**config.mk**
```make
export PLATFORM = asap7
export DESIGN_NAME = serial_sub_flat
export DESIGN_NICKNAME = d
export VERILOG_FILES = /design/src/rtl/serial_sub_if.sv /design/src/rtl/serial_sub.sv /design/src/flat_wrapper.sv
export SDC_FILE = /design/constraint.sdc
export NUM_CORES = 1
export LEC_CHECK = 0
export CELL_PAD_IN_SITES_DETAIL_PLACEMENT = 1
export CELL_PAD_IN_SITES_GLOBAL_PLACEMENT = 2
export CORE_ASPECT_RATIO = 2
export CORE_UTILIZATION = 40
export CORNER = BC
export CTS_CLUSTER_DIAMETER = 15
export CTS_CLUSTER_SIZE = 14
export DETAILED_ROUTE_END_ITERATION = 16
export DONT_BUFFER_PORTS = 1
export PLACE_DENSITY_LB_ADDON = 0.15
export SLEW_MARGIN = 20
export SYNTH_ARGS = -nofsm -noshare
export SYNTH_HDL_FRONTEND = slang
export SYNTH_SLANG_ARGS = --single-unit
```
**constraint.sdc**
```tcl
# times in ps, capacitances in fF
create_clock -name clk -period 530 [get_ports clk]
set_clock_uncertainty 15 [all_clocks]
set_input_delay 79.5 -clock clk [delete_from_list [all_inputs] [get_ports clk]]
set_output_delay 79.5 -clock clk [all_outputs]
set_load 10 [all_outputs]
```
**src/rtl/serial_sub_if.sv**
```systemverilog
// Handshake and operand/result bundle for the bit-serial subtractor.
interface serial_sub_if #(
    parameter int WIDTH = 4
);
    logic             start;
    logic [WIDTH-1:0] a;
    logic [WIDTH-1:0] b;
    logic             b_in;
    logic             busy;
    logic             done;
    logic [WIDTH-1:0] diff;
    logic             b_out;

    modport master (
        output start, a, b, b_in,
        input  busy, done, diff, b_out
    );

    modport slave (
        input  start, a, b, b_in,
        output busy, done, diff, b_out
    );
endinterface

```
**src/rtl/serial_sub.sv**
```systemverilog
// Bit-serial unsigned subtractor: diff = a - b - b_in, one bit per clock, LSB first.
// A request is accepted in IDLE or DONE, shifted for WIDTH edges, then the
// result and borrow-out are published together with a one-cycle done pulse.
module serial_sub #(
    parameter int WIDTH = 4
) (
    input  logic         clk,
    input  logic         rst_n,
    serial_sub_if.slave  bus
);

    localparam int CNT_W = $clog2(WIDTH + 1);

    typedef enum logic [1:0] {IDLE, SHIFT, DONE} state_t;

    state_t           state;
    state_t           state_nxt;
    logic [WIDTH-1:0] a_sr;
    logic [WIDTH-1:0] b_sr;
    logic             br;
    logic [CNT_W-1:0] cnt;
    logic [WIDTH-1:0] diff_q;
    logic             b_out_q;
    logic             res_bit;
    logic             borrow_nxt;
    logic             last;
    logic             accept;

    function automatic logic sub_bit(input logic ai, input logic bi, input logic bri);
        return ai ^ bi ^ bri;
    endfunction

    function automatic logic sub_borrow(input logic ai, input logic bi, input logic bri);
        return (~ai & bi) | (~ai & bri) | (bi & bri);
    endfunction

    assign res_bit    = sub_bit(a_sr[0], b_sr[0], br);
    assign borrow_nxt = sub_borrow(a_sr[0], b_sr[0], br);
    assign last       = (cnt == CNT_W'(WIDTH - 1));
    // A new request may be taken whenever no operation is shifting, including DONE.
    assign accept     = bus.start && (state != SHIFT);

    // State register.
    always_ff @(posedge clk or negedge rst_n) begin
        if (!rst_n) begin
            state <= IDLE;
        end else begin
            state <= state_nxt;
        end
    end

    // Next-state decode.
    always_comb begin
        state_nxt = state;
        case (state)
            IDLE:    if (bus.start) state_nxt = SHIFT;
            SHIFT:   if (last)      state_nxt = DONE;
            DONE:    state_nxt = bus.start ? SHIFT : IDLE;
            default: state_nxt = IDLE;
        endcase
    end

    // Handshake outputs decoded from the state alone.
    always_comb begin
        bus.busy = (state == SHIFT);
        bus.done = (state == DONE);
    end

    // Serial datapath; the minuend register doubles as the result register,
    // taking each result bit into its MSB as the operand bits leave at the LSB.
    always_ff @(posedge clk or negedge rst_n) begin
        if (!rst_n) begin
            a_sr    <= '0;
            b_sr    <= '0;
            br      <= 1'b0;
            cnt     <= '0;
            diff_q  <= '0;
            b_out_q <= 1'b0;
        end else if (accept) begin
            a_sr <= bus.a;
            b_sr <= bus.b;
            br   <= bus.b_in;
            cnt  <= '0;
        end else if (state == SHIFT) begin
            a_sr <= {res_bit, a_sr[WIDTH-1:1]};
            b_sr <= {1'b0, b_sr[WIDTH-1:1]};
            br   <= borrow_nxt;
            cnt  <= cnt + CNT_W'(1);
            if (last) begin
                diff_q  <= {res_bit, a_sr[WIDTH-1:1]};
                b_out_q <= borrow_nxt;
            end
        end
    end

    assign bus.diff  = diff_q;
    assign bus.b_out = b_out_q;

endmodule
```
**src/flat_wrapper.sv**
```systemverilog
// flat-port wrapper written by rule: the top's interface ports become plain ports
module serial_sub_flat 
#(
    parameter int WIDTH = 4
)
  (clk, rst_n, bus_start, bus_a, bus_b, bus_b_in, bus_busy, bus_done, bus_diff, bus_b_out);
  serial_sub_if #(.WIDTH(WIDTH)) bus_i ();
  input  logic clk;
  input  logic rst_n;
  input wire logic [$bits(bus_i.start)-1:0] bus_start;
  input wire logic [$bits(bus_i.a)-1:0] bus_a;
  input wire logic [$bits(bus_i.b)-1:0] bus_b;
  input wire logic [$bits(bus_i.b_in)-1:0] bus_b_in;
  output wire logic [$bits(bus_i.busy)-1:0] bus_busy;
  output wire logic [$bits(bus_i.done)-1:0] bus_done;
  output wire logic [$bits(bus_i.diff)-1:0] bus_diff;
  output wire logic [$bits(bus_i.b_out)-1:0] bus_b_out;
  assign bus_i.start = bus_start;
  assign bus_i.a = bus_a;
  assign bus_i.b = bus_b;
  assign bus_i.b_in = bus_b_in;
  assign bus_busy = bus_i.busy;
  assign bus_done = bus_i.done;
  assign bus_diff = bus_i.diff;
  assign bus_b_out = bus_i.b_out;
  serial_sub #(.WIDTH(WIDTH)) u_core (.clk(clk), .rst_n(rst_n), .bus(bus_i));
endmodule
```
==> run metrics, run 1 <==
status completed; M2 usage 10.3%; clock root cell BUFx2; WP buf/inv 2; Most used DFF post-synth DFFASRHQNx1; gr usage total 5.06%; Post-CTS Setup Repair Bufs 0; Antenna Cells 0; setup tns final 0 ps; Area contributors post-synth DFFASRHQNx1 (51%), NAND2x1 (8.1%), OA211x2 (6.7%); Worst Tran Pin Value 135 ps; IO buf count 0; Place WS 266 ps; Yosys top cell by area DFFASRHQNx1; TritonCTS clock tree built; chip height 10.4 µm; Worst setup SP type register; H-tree levels 1; Max Cap Violations 0; YS warnings 1; Num Clock Sinks 19; critical path cell sequence INVx1 -> NAND2x1 -> INVx1; Yosys top cell area share 51.4%; fraction of layout cells with a size suffix above 1 22.2%; Detailed Routing Iterations Pass 1 2; largest net degree at the start of global routing 20; WL final 239 µm; dpl cells 164; Pwr Density 18300 nW/µm²; WL per Instance 1.42 µm; M2 wire length 84 µm; relative slew slack 57.7%; first-pass GRT wire length 396 µm; Clk Latency, worst-skew pair 34 ps; Crit Path Category register to output pin; FF-to-FF setup slack 300 ps; setup violators final 0; Core Footprint 33.7 µm²; GR M4 Demand/Resource 1.68%; CP Max Fanout 13; Placer Congestion 0.506; starting density of the core 41.6%; GR M3 Demand/Resource 10.3%; number of global-route vias before repair 882; routed wl M3 124 µm; post-synth cell types 21; Seq/Total Area, Yosys 51.4%; Longest Clk Path Bufs 2; Top Family by Delay on Critical Path buffers and inverters; Mapped Area 14.0 µm²; Routed Antenna Nets 0; most frequent cell after synthesis DFFASRHQNx1; Async SR Flop Fraction 100%; worst min-delay path class input port to async pin; DR DRC count 0; post-CTS sizing 0; setup ws final 227 ps; crit end category output pin; synthesized flop and latch total 19; syn avg cell area 0.154 µm²; most numerous cell on the critical path INVx1; VDD IR-drop max 3.49 mV; GRT Max-Usage Layer M2; top post-synthesis cells by count DFFASRHQNx1 (19), INVx1 (13), NAND2x1 (13), OA211x2 (8), AOI21x1 (7); FP Rows 30; slowest stage delay, CP 71 ps; period utilization 57.1%; Required @ worst endpoint 436 ps; Synth Instances 91; Peak Freq 3300 MHz; Detail Route M4 WL 21 µm; critical path arrival 208 ps; Chip Width 6.19 µm; DR vias/cell 4.95; fin util 48.7%; Pleak 6.69 nW; Die Footprint 64.2 µm²; crit path time final 303 ps; CTS clk-pin slew, worst paths 25 ps; Filler Cell Count 220; critical path's slowest cell INVx1; Hold-fix buffers, CTS 0; global route overflow 0; non-filler instance count after layout 168; io pins 19; Initial DRC Count 20; DR vias 832; area grow syn2layout 17.0%; detailed placement HPWL 185 µm; number of CTS-inserted buffers 3; NumNets Final 122; Hold Fails Final Rpt 0; unrepaired setup endpoints after global routing no; Final Max Tran Viols 0
==> cells in the final DEF, fill, tap and decap left out, drive strengths merged <==
cell,instances
INV,14
TIEHI,19
AOI21,7
OAI21,3
DFFASRHQN,19
OR2,1
AO22,1
OA211,8
OR3,1
NOR2,3
AO21,5
BUF,4
OA21,6
NAND2,14
AND2,2
FA,1
==> routing by layer <==
metal	vias to the layer above	share of wire, %
M1	305	-
M2	475	35
M3	40	52
M4	12	8.8
M5	0	3.8
M6	0	0
M7	-	0
==> logic make-up after synthesis <==
kind of cell	share of synthesized area (%)
flip-flops	51.4
other	0.312
adder cells (fa/ha/maj)	1.46
AND/OR/NAND/NOR	14.6
AO/OA/AOI/OAI	23.4
buffers and inverters	8.94
==> worst paths after layout <==
path,startpoint,endpoint,depth (start not counted)
min in group clk,u_core.b_sr[2],u_core.b_sr[1],1
setup reg to reg,u_core.state[0],u_core.a_sr[3],4
hold reg to reg,u_core.b_sr[2],u_core.b_sr[1],1
hold / removal,rst_n,u_core.bus.diff[3],0
setup / recovery,u_core.state[0],bus_busy,3
max in group asynchronous,rst_n,u_core.bus.diff[1],0
==> state kept, by name, indices dropped and copies added (netlist names) <==
name,count
u_core.br,1
u_core.cnt,3
u_core.bus.b_out,1
u_core.bus.diff,4
u_core.a_sr,4
u_core.b_sr,4
u_core.state,2
==> stage by stage <==
stage / hold slack (ps) / instance area [µm²] / power [mW]
final: 8.98 / 16.4 / 0.301
after global routing: 7.42 / 16.4 / 0.311
after CTS: 8.39 / 16.4 / 0.303
after detailed placement: 25.1 / 16.0 / 0.266
after global placement: 23.4 / 16.0 / 0.263
after floorplan: 22.2 / 14.8 / 0.263
==> area by class of cell <==
type	instances	area (µm²)	area share, %
multi-input combinational	52	5.53	33.7
sequential	19	7.20	43.9
clock buffer	4	0.452	2.75
tie	19	0.831	5.06
tap	60	1.75	10.7
inverter	14	0.656	4.00
==> where the power goes <==
group | leakage [nW] | internal (mW) | switching (mW) | total, mW
combinational | 4.10 | 0.0544 | 0.0916 | 0.146
clock | 0.359 | 0.0204 | 0.0173 | 0.0377
sequential | 2.24 | 0.0936 | 0.0238 | 0.117
total | 6.69 | 0.168 | 0.133 | 0.301
(Power assumes the default switching activity.)
==> inputs of run 2 (changes only) <==
Clock period 530 ps to 310 ps, I/O delays scaled along.
==> run 2 against run 1 <==
- via count is 1.6% higher
- die area is the same
- utilization rose by 0.48 points
- combinational power increased by 78%
- register-to-register slack worse by 190 ps
- sequential share of layout area fell by 0.42 points
- critical path depth unchanged
- sequential cell count did not move
- sequential power increased by 71%
- first-iteration DRC count down 55%
- critical path type unchanged
- critical endpoint unchanged
- largest power group unchanged
==> run metrics, run 2 (synthesis results as in run 1) <==
WP buf/inv 2 (unchanged); CP Max Fanout 7 (-6); critical path arrival 158 ps (-50 ps); critical path's slowest cell DFFASRHQNx1; TritonCTS clock tree built; setup tns final 0 ps (unchanged); Detailed Routing Iterations Pass 1 2 (unchanged); reg2reg start u_core.state[0]; status completed; Chip Width 6.19 µm (unchanged); Longest Clk Path Bufs 2 (unchanged); worst min-delay path class input port to async pin; Pwr Density 30400 nW/µm² (+66%); crit end category output pin; IO buf count 0 (unchanged); unrepaired setup endpoints after global routing no; fraction of layout cells with a size suffix above 1 25.0% (+2.8 points); FP Rows 30 (unchanged); Hold Fails Final Rpt 0 (unchanged); NumNets Final 126 (+3.3%); Placer Congestion 0.505 (about the same); Max Cap Violations 0 (unchanged); most numerous cell on the critical path INVx1; crit path time final 220 ps; Num Clock Sinks 19 (unchanged); Hold-fix buffers, CTS 2 (+2); Final Max Tran Viols 0 (unchanged); critical path cell sequence INVx1 -> NAND2x1 -> INVx1; chip height 10.4 µm (unchanged); Initial DRC Count 9 (-55%); slowest stage delay, CP 51 ps (-20 ps); Critical Path Sink bus_busy; Core Footprint 33.7 µm² (unchanged); Crit Path Category register to output pin; DR vias/cell 4.91 (-0.80%); global route overflow 0 (unchanged); Routed Antenna Nets 0 (unchanged); io pins 19 (unchanged); Filler Cell Count 229 (+4.1%); first-pass GRT wire length 379 µm (-4.3%); clock root cell BUFx2; gr usage total 4.99% (-0.068 points); largest net degree at the start of global routing 20 (unchanged); reg-to-reg endpoint u_core.a_sr[3]; Crit path depth 3 (unchanged); CP Launch Point u_core.state[0]; Peak Freq 4550 MHz; area grow syn2layout 18.2%; WL per Instance 1.40 µm (-1.5%); DR vias 845 (+1.6%); FF-to-FF setup slack 109 ps (-190 ps); Antenna Cells 0 (unchanged); DR DRC count 0 (unchanged); Worst setup SP type register; R2R cell count 5 (+1); hold_ws 2.35 ps (-6.63 ps); starting density of the core 41.6% (unchanged); Top Family by Delay on Critical Path buffers and inverters; Post-CTS Setup Repair Bufs 0 (unchanged); setup violators final 0 (unchanged); Pleak 6.72 nW (+0.50%); most frequent cells in the layout DFFASRHQNx1 (19), TIEHIx1 (19), INVx1 (13), NAND2x1 (13), OA211x2 (8); number of CTS-inserted buffers 3 (unchanged); Worst Tran Pin Value 104 ps (-31.6 ps); VDD IR-drop max 6.33 mV (+81%); WL final 241 µm (+0.84%); detailed placement HPWL 187 µm (+1.1%); Clk Latency, worst-skew pair 34 ps (about the same); Die Footprint 64.2 µm² (unchanged); period utilization 71.0%; post-CTS sizing 0 (unchanged); number of global-route vias before repair 883 (+0.11%); CTS clk-pin slew, worst paths 23 ps (-2 ps); relative slew slack 67.6% (+9.9 points); Required @ worst endpoint 249 ps (-187 ps); H-tree levels 1 (unchanged)
run 2: cell types whose count changed in the layout (fill, tap and decap cells not counted), sizes merged:
cell / delta
BUF: +4
run 2: cell type report:
cell class / count / area (µm²) / area share (%)
clock buffers: 4 / 0.292 / 1.76
flip-flops and latches: 19 / 7.20 / 43.4
inverters: 14 / 0.656 / 3.96
well taps: 60 / 1.75 / 10.6
repair buffers: 4 / 0.321 / 1.93
multi-input cells: 52 / 5.53 / 33.3
tie cells: 19 / 0.831 / 5.01
run 2: per-layer routing:
| metal | wire length [µm] | GRT usage [%] | vias to the layer above | part of all wire [%] |
|---|---|---|---|---|
| M7 | 0 | 0 | - | 0 |
| M6 | 0 | 0 | 0 | 0 |
| M5 | 11 | 2.17 | 0 | 4.6 |
| M4 | 17 | 1.96 | 15 | 7.1 |
| M3 | 130 | 10.9 | 40 | 54 |
| M2 | 82 | 9.06 | 477 | 34 |
| M1 | - | - | 313 | - |
run 2: how the worst min path moves through the flow:
stage | depth (start not counted) | startpoint | to | slack, ps
finish | 1 | rst_n | u_core.cnt[2] | 2
detailed placement | 0 | rst_n | u_core.a_sr[1] | 15
floorplan | 0 | rst_n | u_core.a_sr[0] | 15
CTS | 1 | rst_n | u_core.bus.diff[2] | 3
global placement | 0 | rst_n | u_core.bus.diff[0] | 15
global route | 1 | bus_b[3] | u_core.b_sr[3] | 2
run 2: worst reg2reg max path: cells and delay by family, from the launching register on:
kind	cells	stage delay (ps)
AO/OA/AOI/OAI	1	18
buffers and inverters	3	95
flip-flops	1	51
AND/OR/NAND/NOR	1	10
run 2: metrics by stage:
step | power [mW] | cell area (µm²) | utilization, % | std cells | worst slack (ps)
4_1_cts | 0.509 | 16.6 | 49.2 | 172 | 89.0
2_1_floorplan | 0.449 | 14.8 | - | 109 | 137
3_3_place_gp | 0.460 | 16.1 | 47.9 | 166 | 118
6_report | 0.504 | 16.6 | 49.2 | 172 | 90.0
3_5_place_dp | 0.464 | 16.1 | 47.9 | 166 | 114
5_1_grt | 0.521 | 16.6 | 49.2 | 172 | 83.2
run 2: power by group:
group / total (mW) / internal, mW / switching [mW]
logic: 0.260 / 0.0999 / 0.160
clock network: 0.0448 / 0.0173 / 0.0276
registers: 0.200 / 0.160 / 0.0397
total: 0.504 / 0.277 / 0.227
==> inputs of run 3 (changes only) <==
Settings changed: ABC_AREA from default to 1.
Clock period 310 ps to 210 ps, I/O delays scaled along.
==> run 3 against run 2 <==
- routed wire length up 24%
- die area up 12%
- register-to-register slack got worse by 68 ps
- critical path type unchanged
- highest routed layer unchanged
==> run metrics, run 3 <==
WL final 300 µm (+24%); Initial DRC Count 23 (+14); syn avg cell area 0.147 µm² (-4.5%); Place WS 37.0 ps (-77.0 ps); status completed; Area contributors post-synth DFFASRHQNx1 (44%), NAND2x1 (18%), NAND3x1 (12%); DR DRC count 0 (unchanged); starting density of the core 40.9% (-0.72 points); Die Footprint 72.0 µm² (+12%); Longest Clk Path Bufs 2 (unchanged); Final Max Tran Viols 0 (unchanged); routed wl M3 178 µm (+37%); critical path cell sequence NAND2x2 -> INVx8; Chip Width 6.52 µm (+5.4%); FF-to-FF setup slack 42 ps (-68 ps); slowest stage delay, CP 62 ps (+11 ps); TritonCTS clock tree built; Clk Latency, worst-skew pair 34 ps (about the same); Mapped Area 16.3 µm² (+17%); Placer Congestion 0.520 (+2.9%); Core Footprint 39.9 µm² (+19%); post-synth cell types 20 (-4.8%); first-pass GRT wire length 509 µm (+34%); Num Clock Sinks 19 (unchanged); setup violators final 0 (unchanged); DR vias 1016 (+20%); chip height 11.0 µm (+6.4%); Async SR Flop Fraction 100% (unchanged); io pins 19 (unchanged); Max Cap Violations 0 (unchanged); global route overflow 0 (unchanged); largest net degree at the start of global routing 16 (-20%); crit end category output pin; number of CTS-inserted buffers 3 (unchanged); top post-synthesis cells by count NAND2x1 (33), INVx1 (20), DFFASRHQNx1 (19), NAND3x1 (12), OAI21x1 (7); Antenna Cells 0 (unchanged); Synth Instances 111 (+22%); clock root cell BUFx2; DR vias/cell 4.54 (-7.7%); fraction of layout cells with a size suffix above 1 23.4% (-1.6 points); Required @ worst endpoint 164 ps (-85 ps); hold_ws 3.71 ps (+1.35 ps); IO buf count 0 (unchanged); Hold Fails Final Rpt 0 (unchanged); CTS clk-pin slew, worst paths 25 ps (about the same); number of global-route vias before repair 1128 (+28%); H-tree levels 1 (unchanged); Yosys top cell by area DFFASRHQNx1; Detailed Routing Iterations Pass 1 3 (+1); Pleak 9.52 nW (+42%); Peak Freq 5120 MHz; most frequent cells in the layout NAND2x1 (33), BUFx2 (28), INVx1 (20); WL per Instance 1.34 µm (-4.4%); Detail Route M4 WL 12 µm (-29%); most frequent cell after synthesis NAND2x1; relative slew slack 75.4% (+7.9 points); Crit Path Category register to output pin; Filler Cell Count 306 (+34%); most common cell after layout, fill and taps aside NAND2x1; detailed placement HPWL 215 µm (+15%); Most used DFF post-synth DFFASRHQNx1; Pwr Density 40100 nW/µm² (+32%); FP Rows 33 (+10%); synthesized flop and latch total 19 (unchanged); YS warnings 1 (unchanged); NumNets Final 172 (+37%); Worst setup SP type register; CP Max Fanout 15 (+8); setup tns final 0 ps (unchanged); Routed Antenna Nets 0 (unchanged); period utilization 93.0%; area grow syn2layout 28.3%; Seq/Total Area, Yosys 44.1% (-7.3 points); unrepaired setup endpoints after global routing no; critical path's slowest cell DFFASRHQNx1; worst min-delay path class input port to register; gr usage total 5.64% (+0.65 points); crit path time final 195 ps; setup ws final 14.7 ps (-75.3 ps); Worst Tran Pin Value 78.6 ps (-25.1 ps); Yosys top cell area share 44.1% (-7.3 points); M2 wire length 99 µm (+21%); Tot Pwr 840 µW (+67%); VDD IR-drop max 8.50 mV (+34%); critical path arrival 149 ps (-10 ps)
## run 3: critical path: cells and delay by family, from the launching register on
| kind | cells | cell delay (ps) |
|---|---|---|
| DFF | 1 | 62 |
| buffers and inverters | 1 | 18 |
| and+or+nand+nor | 1 | 28 |
## run 3: path summary, 6_finish.rpt
kind / depth (start not counted) / start / to
setup / recovery: 2 / u_core.state[1] / bus_busy
hold / removal: 3 / bus_b[3] / u_core.b_sr[3]
setup reg to reg: 4 / u_core.b_sr[0] / u_core.a_sr[3]
hold reg to reg: 2 / u_core.state[0] / u_core.state[0]
max in group asynchronous: 4 / rst_n / u_core.cnt[1]
min in group asynchronous: 3 / rst_n / u_core.b_sr[2]
## run 3: timing repair
| item | 4_1_cts | 5_1_grt |
|---|---|---|
| setup buffers | 0 | 3 |
| setup endpoints to repair | 1 | 1 |
| resized for setup | 0 | 0 |
| hold endpoints to repair | 29 | 0 |
| pin swaps | 1 | 1 |
| hold buffers | 24 | 0 |
| cloned | 0 | 0 |
## run 3: final cells by class
type / count / area, µm² / share of cell area, %
multi-input cells: 66 / 7.52 / 35.9
inverters: 22 / 1.09 / 5.22
well taps: 66 / 1.92 / 9.18
clock buffers: 4 / 0.292 / 1.39
tie cells: 19 / 0.831 / 3.96
flip-flops and latches: 19 / 7.20 / 34.4
repair buffers: 28 / 2.10 / 10.0
## run 3: power breakdown
group	switching [mW]	internal [mW]	total, mW
sequential	0.0340	0.218	0.252
clock	0.0436	0.0255	0.0691
combinational	0.366	0.153	0.519
total	0.444	0.396	0.840
## run 3: cells by family after synthesis
kind of cell | Yosys count | synth area share (%)
AO/OA/AOI/OAI | 12 | 8.65
other | 1 | 0.268
buffers and inverters | 25 | 9.63
adder cells (fa/ha/maj) | 1 | 1.25
AND/OR/NAND/NOR | 53 | 36.1
flip-flops | 19 | 44.1
## run 3: layer usage
metal | vias to the layer above | GRT usage (%) | part of all wire, %
M2 | 563 | 9.80 | 33
M5 | 0 | 2.06 | 3.7
M4 | 15 | 1.41 | 4.0
M6 | 0 | 0 | 0
M1 | 406 | - | -
M7 | - | 0 | 0
M3 | 32 | 13.6 | 59
## run 3: metrics by stage
stage	cells	cell area [µm²]	util, %
after global routing	224	21.0	52.5
final	224	21.0	52.5
after CTS	221	20.7	51.8
after global placement	193	18.7	46.7
after floorplan	129	17.1	-
after detailed placement	193	18.7	46.7
